==> src/rtl/cache_arbiter.sv <==
// Arbitrates the shared memory line port between I-cache and D-cache.
// Ports: i_* I-cache side, d_* D-cache side, m_* memory side, clk/rst.
module cache_arbiter #(
  parameter int LINE_WIDTH = 256,
  parameter int ADDR_WIDTH = 32
) (
  input  logic                  clk,
  input  logic                  rst,
  input  logic                  i_read,
  input  logic [ADDR_WIDTH-1:0] i_addr,
  output logic [LINE_WIDTH-1:0] i_rdata,
  output logic                  i_resp,
  input  logic                  d_read,
  input  logic                  d_write,
  input  logic [ADDR_WIDTH-1:0] d_addr,
  input  logic [LINE_WIDTH-1:0] d_wdata,
  output logic [LINE_WIDTH-1:0] d_rdata,
  output logic                  d_resp,
  output logic                  m_read,
  output logic                  m_write,
  output logic [ADDR_WIDTH-1:0] m_addr,
  output logic [LINE_WIDTH-1:0] m_wdata,
  input  logic [LINE_WIDTH-1:0] m_rdata,
  input  logic                  m_resp
);

  typedef enum logic [1:0] {
    IDLE,
    SERVE_I,
    SERVE_D
  } state_t;

  state_t state, state_n;

  // 0 = I-cache won last, 1 = D-cache won last
  logic                  last_grant;
  logic                  cmd_read;
  logic                  cmd_write;
  logic [ADDR_WIDTH-1:0] cmd_addr;
  logic [LINE_WIDTH-1:0] cmd_wdata;

  logic i_req, d_req;
  logic grant_i, grant_d;

  assign i_req = i_read;
  assign d_req = d_read | d_write;

  assign i_rdata = m_rdata;
  assign d_rdata = m_rdata;

  // Command outputs come only from registers; m_resp never reaches them.
  assign m_read  = cmd_read  & (state != IDLE);
  assign m_write = cmd_write & (state != IDLE);
  assign m_addr  = cmd_addr;
  assign m_wdata = cmd_wdata;

  always_comb begin
    state_n = state;
    grant_i = 1'b0;
    grant_d = 1'b0;
    i_resp  = 1'b0;
    d_resp  = 1'b0;
    unique case (state)
      IDLE: begin
        // On conflict the side that lost last time wins.
        if (i_req && d_req) begin
          grant_i = last_grant;
          grant_d = ~last_grant;
        end else begin
          grant_i = i_req;
          grant_d = d_req;
        end
        if (grant_i) state_n = SERVE_I;
        if (grant_d) state_n = SERVE_D;
      end
      SERVE_I: begin
        if (m_resp) begin
          i_resp  = ~rst;
          state_n = IDLE;
        end
      end
      SERVE_D: begin
        if (m_resp) begin
          d_resp  = ~rst;
          state_n = IDLE;
        end
      end
      default: state_n = IDLE;
    endcase
  end

  always_ff @(posedge clk) begin
    if (rst) begin
      state      <= IDLE;
      last_grant <= 1'b0;
      cmd_read   <= 1'b0;
      cmd_write  <= 1'b0;
      cmd_addr   <= '0;
      cmd_wdata  <= '0;
    end else begin
      state <= state_n;
      if (grant_i) begin
        last_grant <= 1'b0;
        cmd_read   <= 1'b1;
        cmd_write  <= 1'b0;
        cmd_addr   <= i_addr;
      end
      if (grant_d) begin
        last_grant <= 1'b1;
        // A writeback takes priority over a simultaneous read.
        cmd_read   <= d_read & ~d_write;
        cmd_write  <= d_write;
        cmd_addr   <= d_addr;
        cmd_wdata  <= d_wdata;
      end
    end
  end

`ifndef SYNTHESIS
  always @(posedge clk) begin
    if (!rst) begin
      assert (!(d_read && d_write))
        else $error("cache_arbiter: d_read and d_write both high");
    end
  end
`endif

endmodule

==> config.mk <==
export PLATFORM = asap7
export DESIGN_NAME = cache_arbiter
export DESIGN_NICKNAME = d
export VERILOG_FILES = /design/src/rtl/cache_arbiter.sv
export SDC_FILE = /design/constraint.sdc
export NUM_CORES = 1
export LEC_CHECK = 0
export ABC_AREA = 0
export BUFFER_PORTS_ARGS = -buffer_cell BUFx2_ASAP7_75t_R
export CAP_MARGIN = 10
export CORE_AREA = 1 1 46.6 46.8
export CORNER = WC
export DETAILED_ROUTE_END_ITERATION = 10
export DIE_AREA = 0 0 47.6 47.8
export HOLD_SLACK_MARGIN = 3.0
export SYNTH_ARGS = -nofsm -noshare
export SYNTH_HDL_FRONTEND = slang
export SYNTH_SLANG_ARGS = --single-unit
==> constraint.sdc <==
# times in ps, capacitances in fF
create_clock -name clk -period 980 [get_ports clk]
set_clock_uncertainty 20 [all_clocks]
set_input_delay 98 -clock clk [delete_from_list [all_inputs] [get_ports clk]]
set_output_delay 98 -clock clk [all_outputs]
set_load 1 [all_outputs]
==> reports/qor.csv, run 1 <==
stage,metric,value,unit
route,initialDrtViolationCount,350,
worst_setup_path,r2r_setup_slack,391,ps
route,routed-via-count,15500,
synth,syn-num-nets,2637,
worst_setup_path,critical_path.max_fanout,42,
route,viasPerCell,6.74,
worst_setup_path,max_stage_delay,113,ps
min_path,min_from,d_addr[6],
sta,timing.final.ws_setup,391,ps
sta,rsz0062_at_grt,false,
global_route,grt_pass1_vias,14000,
floorplan,fp.dieW,47.6,um
worst_setup_path,crit_required,1059,ps
cts,insertion_delay,124,ps
layout,diodes,0,
synth,synthCells,2055,
synth,synth_top_area_share,36.7,%
worst_setup_path,path_class,flip-flop to flip-flop,
synth,synth-seq-cells,293,
global_route,grt_pass1_wl,15.2,mm
synth,seq_area_frac_synth,36.7,%
route,m3_length,3.58,mm
synth,synth_cell_type_count,23,
synth,synth-async-reset-ratio,0,%
min_path,worst_hold_path.endpoint,m_addr[6],
worst_setup_path,path_cells,NAND2x2 > AO211x2 > BUFx6f > BUFx2 > OR2x2 > OA211x2,
route,ant_nets,0,
global_route,grt_start_max_net_pins,95,
sta,tightest_slew,256,ps
place,portBuffers,617,
floorplan,ioPinCount,1386,
floorplan,die_h,47.8,um
worst_setup_path,startpoint_type,flip-flop,
place,place_ws,382,ps
worst_setup_path,ff2ff_path_depth,6,
layout,drive_above_1_share,66.1,%
worst_setup_path,worstPathArrival,669,ps
place,gp_congestion,0.592,
min_path,hold_depth,3,
sta,period_minus_slack,589,ps
synth,avgSynthCellArea,0.113,um2
worst_setup_path,r2r_end,m_wdata[36],
outcome,outcome,"finished, final reports clean",
cts,cts_buffer_depth,3,
power_and_ir_drop,p_leak,2850,nW
synth,yosys-top-cells-area,"DFFHQNx1, BUFx2, OA211x2, OR2x2, BUFx3",
route,totalWireLength,12.6,mm
global_route,gr-total-overflow,0,
synth,yosysTopAreaCell,DFFHQNx1,
cts,cts-resized-gates,0,
route,wire_per_inst,5.50,um
floorplan,dieArea,2280,um2
floorplan,rows,169,
sta,fmax,1700,MHz
layout,nNetsFinal,2436,
cts,cts_made_buffers,22,
cts,cts_num_sinks,293,
cts,cts-root-buf,BUFx16f,
sta,post-route-period-util,60.1,%
cts,clkTransAtPathRegs,22,ps
floorplan,start_util,11.2,%
sta,fin_tns_setup,0,ps
route,dr.pass1.iters,4,
worst_setup_path,timing.rr.start,state[1],
place,place_hpwl,11.1,mm
worst_setup_path,path_buf_inv,2,
global_route,grt_usage,6.32,%
cts,cts_max_level,1,
worst_setup_path,cp_top_family,buffers and inverters,
layout,final_util,11.3,%
route,drc,0,
sta,final-hold-violation-count,0,
synth,ys_warn_count,1,
layout,syn_to_final_growth,1.01,%
place,placed_cells,2249,
synth,syn-cell-area,233,um2
power_and_ir_drop,irDropWorstVdd,1.60,mV
route,wl_m2,3.49,mm
floorplan,core_area,2080,um2
synth,synth_most_common_cell,BUFx2,
sta,setup_viol,0,
sta,relSlewSlack,20.0,%
cts,cts_setup_buffers,0,
power_and_ir_drop,p_per_area,3950,nW/um2
synth,netlist_top_cells_count,"BUFx2, INVx1, DFFHQNx1",
worst_setup_path,cpMaxStageDelayCell,DFFHQNx1,
min_path,worstHoldPathType,input pin to flip-flop,
worst_setup_path,cp-end-kind,flip-flop,
layout,fin_cells,2293,
run,maxCapViolations,0,
cts,tritoncts,built,
sta,drv_slew,0,
route,route.m4.wl,2.84,mm
synth,synth_ff_type,DFFHQNx1,
[logic make-up after synthesis]
| family | share of synthesized area (%) |
|---|---|
| AOI/OAI and AO/OA | 17.0 |
| buffers and inverters | 36.0 |
| DFF | 36.7 |
| and+or+nand+nor | 10.3 |
[worst max path at each step]
stage	startpoint	slack [ps]	end	depth (start not counted)
finish	state[1]	391	m_wdata[36]	6
global placement	d_write	385	m_wdata[73]	7
global route	state[1]	367	m_wdata[57]	6
detailed placement	d_write	382	m_wdata[73]	7
CTS	state[1]	391	m_wdata[35]	6
floorplan	state[1]	570	m_wdata[100]	7
[metrics by stage]
step | hold slack, ps | instance area (um2) | total power (W)
2_1_floorplan | 72.9 | 233 | 0.000600
3_3_place_gp | 75.6 | 221 | 0.000607
3_5_place_dp | 75.8 | 221 | 0.000607
4_1_cts | 4.95 | 235 | 0.000942
5_1_grt | 10.1 | 235 | 0.000965
6_report | 21.9 | 235 | 0.000929
[worst register-to-register path, stage delays in order (launching register included)]
cell and delay (ps):
DFFHQNx1 113, NAND2x2 42, AO211x2 87, BUFx6f 67, BUFx2 119, OR2x2 77
OA211x2 39
[state kept, by name (all words and copies together), names as in the netlist]
| register | cells |
|---|---|
| m_wdata | 256 |
| m_addr | 32 |
| state | 2 |
| cmd_read | 1 |
| cmd_write | 1 |
| last_grant | 1 |
[timing repair]
action                                  4_1_cts  5_1_grt
hold buffers                                  4        0
endpoints found under the setup margin        0        0
endpoints found under the hold margin         3        0
[routing by layer]
metal  up-vias  GRT usage [%]  part of all wire, %
M2        7510           9.75                   28
M4         892           7.60                   23
M1        5278              -                    -
M6          38           2.98                  4.9
M7           -         0.0365                 0.11
M3        1363           7.75                   28
M5         371           5.77                   16
[cells in the final DEF, fill, tap and decap left out, drive strengths merged, types with 3 or more instances in the layout]
| cell | n |
|---|---|
| BUF | 673 |
| INV | 297 |
| DFFHQN | 293 |
| OR2 | 256 |
| OA211 | 256 |
| AO22 | 33 |
| OA22 | 32 |
| AND2 | 6 |
| CKINVDC | 6 |
| NAND2 | 4 |
| NOR2 | 3 |
| AND4 | 3 |
[power breakdown]
part / internal [W] / total, W / switching [W] / leakage [nW]
Clock: 0.000213 / 0.000336 / 0.000122 / 278
Combinational: 0.000119 / 0.000239 / 0.000118 / 1750
Sequential: 0.000342 / 0.000354 / 0.0000107 / 828
[final cells by class]
class	instances	area (um2)
sequential	293	85.4
timing repair buffer	641	47.2
clock inverter	8	2.25
fill	7820	1840
inverter	295	12.9
clock buffer	32	11.5
tap	423	12.3
multi-input combinational	601	63.8
No activity file was read; power rests on OpenSTA's default activity.
==> run 2: changes to the inputs <==
Clock period 980 ps to 480 ps, I/O delays scaled along.
==> run 2 against run 1 <==
Via count rose by 16%. Sequential share of layout area fell by 4.7 points. Setup slack got worse by 370 ps. Critical path type unchanged. Critical endpoint is now m_addr[2].
==> reports/qor.csv, run 2 (synthesized netlist as in run 1, its figures left out) <==
stage,metric,value,unit
floorplan,dieArea,2280,um2
global_route,grt_start_max_net_pins,59,
worst_setup_path,startpoint_type,flip-flop,
route,initialDrtViolationCount,265,
worst_setup_path,cp-end-kind,flip-flop,
layout,fill_cells,7855,
route,dr.pass1.iters,6,
min_path,min_from,rst,
floorplan,core_area,2080,um2
sta,timing.final.ws_setup,20.4,ps
layout,final_common_cell,BUFx2,
sta,setup_viol,0,
worst_setup_path,crit_start,state[0],
worst_setup_path,critPathCapture,m_addr[2],
sta,whs,16.1,ps
route,routed-via-count,17800,
sta,drv_slew,0,
outcome,outcome,"finished, final reports clean",
power_and_ir_drop,p_per_area,7150,nW/um2
global_route,grt_pass1_vias,16300,
worst_setup_path,r2r_end,m_addr[2],
sta,final-hold-violation-count,0,
cts,clkTransAtPathRegs,21,ps
worst_setup_path,crit_required,560,ps
cts,tritoncts,built,
route,viasPerCell,6.44,
floorplan,ioPinCount,1386,
sta,fin_tns_setup,0,ps
route,ant_nets,0,
place,gp_congestion,0.596,
layout,diodes,0,
worst_setup_path,r2r_setup_slack,20,ps
floorplan,die_h,47.8,um
sta,post-route-period-util,95.7,%
min_path,worstHoldPathType,input pin to flip-flop,
cts,cts_made_buffers,22,
floorplan,start_util,11.2,%
power_and_ir_drop,irDropWorstVdd,2.31,mV
place,portBuffers,617,
worst_setup_path,path_class,flip-flop to flip-flop,
layout,syn_to_final_growth,15.9,%
power_and_ir_drop,p_leak,3320,nW
cts,cts_max_level,1,
layout,final_cell_mix,"BUFx2, INVx1, DFFHQNx1",
layout,nNetsFinal,2917,
power_and_ir_drop,power.total,0.00193,W
worst_setup_path,critical_path.max_fanout,21,
sta,fmax,2180,MHz
sta,rsz0062_at_grt,false,
global_route,grt_usage,6.47,%
global_route,grt_pass1_wl,15.8,mm
route,totalWireLength,12.9,mm
place,place_hpwl,11.2,mm
route,drc,0,
route,wire_per_inst,4.65,um
cts,cts_buffer_depth,3,
sta,tightest_slew,163,ps
place,place_ws,49.2,ps
cts,cts_setup_buffers,0,
floorplan,fp.dieW,47.6,um
layout,final_util,13.0,%
worst_setup_path,worstPathArrival,539,ps
sta,relSlewSlack,49.1,%
layout,drive_above_1_share,73.0,%
cts,cts_num_sinks,293,
layout,largest_register_ffs,256,
floorplan,rows,169,
sta,period_minus_slack,460,ps
cts,insertion_delay,118,ps
cts,cts-root-buf,BUFx16f,
worst_setup_path,ff2ff_path_depth,8,
global_route,gr-total-overflow,0,
run,maxCapViolations,0,
worst_setup_path,timing.rr.start,state[0],
## run 2: repair_timing
item / in CTS / in global routing
hold buffers: 462 / 2
hold endpoints to repair: 293 / 2
setup endpoints to repair: 0 / 1
gates resized for setup: 0 / 1
## run 2: per-layer routing
layer  track usage [%]  wire length (um)  vias up
M3                9.44              4250     1567
M5                4.13              1570      426
M1                   -                 -     6238
M7              0.0365                14        -
M2                10.3              3670     8660
M4                7.05              2720      915
M6                3.27               654       42
## run 2: power by group
group	internal [W]	switching [W]	total (W)
Sequential	0.000699	0.0000219	0.000722
Clock	0.000412	0.000240	0.000652
Combinational	0.000292	0.000264	0.000558
Total	0.00140	0.000526	0.00193
## run 2: metrics by stage
stage | cell area, um2 | cells
floorplan | 233 | 2055
global placement | 223 | 2270
detailed placement | 223 | 2270
CTS | 270 | 2770
global route | 270 | 2772
finish | 270 | 2772
## run 2: how the worst min path moves through the flow
stage / to / cells past startpoint / slack, ps
final: last_grant / 5 / 16
after global routing: m_wdata[132] / 4 / 8
after CTS: m_wdata[201] / 3 / -5
after detailed placement: last_grant / 2 / 63
after global placement: last_grant / 2 / 63
after floorplan: last_grant / 1 / 23
## run 2: critical path: stages, from the launching register on
cell and delay (ps):
DFFHQNx1 92, NAND2x2 24, AOI211x1 34, BUFx6f 47, BUFx2 79, OA22x2 52, BUFx2 26, AO22x1 32
BUFx2 27
## run 2: area by class of cell
type	instances	area, um2	share of cell area [%]
clock buffers	29	10.9	4.04
flip-flops and latches	293	85.4	31.6
repair buffers	1122	82.8	30.6
multi-input cells	601	63.8	23.6
inverters	295	12.9	4.79
clock inverters	9	2.01	0.745
well taps	423	12.3	4.56
==> run 3: changes to the inputs <==
Clock period 480 ps to 510 ps, I/O delays scaled along.
==> run 3 against run 2 <==
Non-clock buffer count decreased by 44. Register-to-register slack improved by 18 ps. Utilization down 0.13 points. Global-route usage barely moved. Cell area fell by 1.0%. Fmax down 2.6%. Via count shrank 1.2%. Largest power group unchanged.
==> reports/qor.csv, run 3 (synthesized netlist as in run 1, its figures left out) <==
stage,metric,value,unit
worst_setup_path,path_cells,INVx1 > AO21x2 > BUFx2 > OA22x2 > BUFx2 > AO22x1 > BUFx2,
sta,fin_tns_setup,0,ps
global_route,grt_usage,6.45,%
worst_setup_path,timing.rr.start,last_grant,
power_and_ir_drop,p_leak,3280,nW
global_route,grt_util_m4,7.34,%
worst_setup_path,crit_required,586,ps
sta,drv_slew,0,
layout,drive_above_1_share,72.5,%
power_and_ir_drop,p_sw,0.000499,W
worst_setup_path,crit_start,last_grant,
global_route,gr-total-overflow,0,
global_route,grt_start_max_net_pins,78,
floorplan,die_h,47.8,um
global_route,grt_pass1_wl,15.7,mm
floorplan,dieArea,2280,um2
route,totalWireLength,12.9,mm
layout,diodes,0,
floorplan,start_util,11.2,%
layout,fin_area,267,um2
worst_setup_path,max_stage_delay,103,ps
route,wire_per_inst,4.71,um
floorplan,core_area,2080,um2
sta,setup_viol,0,
route,dr.pass1.iters,4,
global_route,busiest_layer,M2,
route,initialDrtViolationCount,303,
layout,seq_area,85.4,um2
cts,cts_num_sinks,293,
layout,final_cell_mix,"BUFx2, INVx1, DFFHQNx1",
sta,relSlewSlack,30.5,%
sta,post-route-period-util,92.5,%
route,ant_nets,0,
place,place_ws,45.1,ps
sta,tightest_slew,223,ps
cts,cts_buffer_depth,3,
power_and_ir_drop,internal_power,0.00134,W
power_and_ir_drop,comb_power_share,28.2,%
worst_setup_path,cpMaxStageDelayCell,AO21x2,
worst_setup_path,r2r_end,m_addr[9],
sta,period_minus_slack,472,ps
cts,cts_setup_buffers,0,
outcome,outcome,"finished, final reports clean",
global_route,m2_usage,9.99,%
cts,cts_made_buffers,22,
layout,nNetsFinal,2873,
floorplan,ioPinCount,1386,
place,gp_congestion,0.599,
worst_setup_path,startpoint_type,flip-flop,
sta,timing.final.ws_setup,38.3,ps
layout,multi_input_area,63.8,um2
layout,final_common_cell,BUFx2,
cts,insertion_delay,118,ps
power_and_ir_drop,swShare,27.1,%
worst_setup_path,cp-end-kind,flip-flop,
worst_setup_path,ff2ff_path_depth,7,
place,placed_cells,2255,
sta,rsz0062_at_grt,false,
place,portBuffers,617,
global_route,m3_usage,9.28,%
floorplan,rows,169,
layout,fin_cells,2730,
worst_setup_path,critPathMostFrequentCell,BUFx2,
global_route,grt_pass1_vias,16000,
layout,fill_cells,7805,
worst_setup_path,critPathCapture,m_addr[9],
worst_setup_path,path_class,flip-flop to flip-flop,
floorplan,fp.dieW,47.6,um
power_and_ir_drop,irDropWorstVdd,2.57,mV
route,drc,0,
power_and_ir_drop,p_seq_share,36.9,%
cts,cts-root-buf,BUFx16f,
layout,syn_to_final_growth,14.7,%
power_and_ir_drop,power.total,0.00184,W
cts,clkTransAtPathRegs,21,ps
worst_setup_path,r2r_setup_slack,38,ps
place,place_hpwl,11.1,mm
cts,cts_max_level,1,
route,viasPerCell,6.46,
power_and_ir_drop,p_per_area,6890,nW/um2
power_and_ir_drop,power.share.clock,34.9,%
route,routed-via-count,17600,
cts,tritoncts,built,
sta,final-hold-violation-count,0,
run,maxCapViolations,0,
layout,largest_register_ffs,256,
worst_setup_path,worstPathArrival,547,ps
sta,fmax,2120,MHz
min_path,worstHoldPathType,input pin to flip-flop,
worst_setup_path,critical_path.max_fanout,22,
place,dpl_cell_area,222,um2
-- run 3: changes by cell type in the layout (fill, tap and decap cells not counted), sizes merged --
cell | before | now
INV | 299 | 298
BUF | 1151 | 1110
-- run 3: area by class of cell --
| class | count | area share, % |
|---|---|---|
| inverters | 295 | 4.84 |
| multi-input cells | 601 | 23.9 |
| flip-flops and latches | 293 | 31.9 |
| well taps | 423 | 4.61 |
| clock inverters | 8 | 0.780 |
| repair buffers | 1078 | 29.6 |
| clock buffers | 32 | 4.33 |
-- run 3: worst min path at each step --
| stage | start | to | cells after the start |
|---|---|---|---|
| after floorplan | rst | last_grant | 1 |
| after global placement | rst | last_grant | 2 |
| after detailed placement | rst | last_grant | 2 |
| after CTS | d_wdata[252] | m_wdata[252] | 4 |
| after global routing | d_wdata[200] | m_wdata[200] | 4 |
| final | d_wdata[200] | m_wdata[200] | 4 |
-- run 3: power by group through the flow --
| stage | Combinational [W] | Clock, W | Sequential (W) |
|---|---|---|---|
| 6_report | 0.000519 | 0.000643 | 0.000679 |
| 3_3_place_gp | 0.000471 | 0 | 0.000696 |
| 4_1_cts | 0.000534 | 0.000655 | 0.000679 |
| 3_5_place_dp | 0.000472 | 0 | 0.000696 |
| 2_1_floorplan | 0.000455 | 0 | 0.000695 |
| 5_1_grt | 0.000559 | 0.000674 | 0.000682 |
-- run 3: metal layers --
layer / share of wire [%] / routed length, um / vias up
M3: 33 / 4190 / 1550
M7: 0.10 / 13 / -
M4: 22 / 2830 / 923
M6: 5.1 / 659 / 40
M5: 13 / 1640 / 448
M2: 28 / 3550 / 8528
M1: - / - / 6152
-- run 3: per-stage QoR --
step                      util [%]  hold WS (ps)
after global placement        10.7          66.2
final                         12.9          19.7
after global routing          12.9          8.66
after floorplan                  -          25.9
after CTS                     12.9          3.55
after detailed placement      10.7          65.3
-- run 3: worst max-delay path, delay by kind of cell (launching register included) --
kind                   cells  cell delay [ps]
DFF                        1               82
buffers and inverters      4              165
AOI/OAI and AO/OA          3              178
-- run 3: repair_timing --
action,in CTS,in global routing
endpoints found under the hold margin,293,0
hold buffers,435,0
endpoints found under the setup margin,0,22
gates resized for setup,0,1
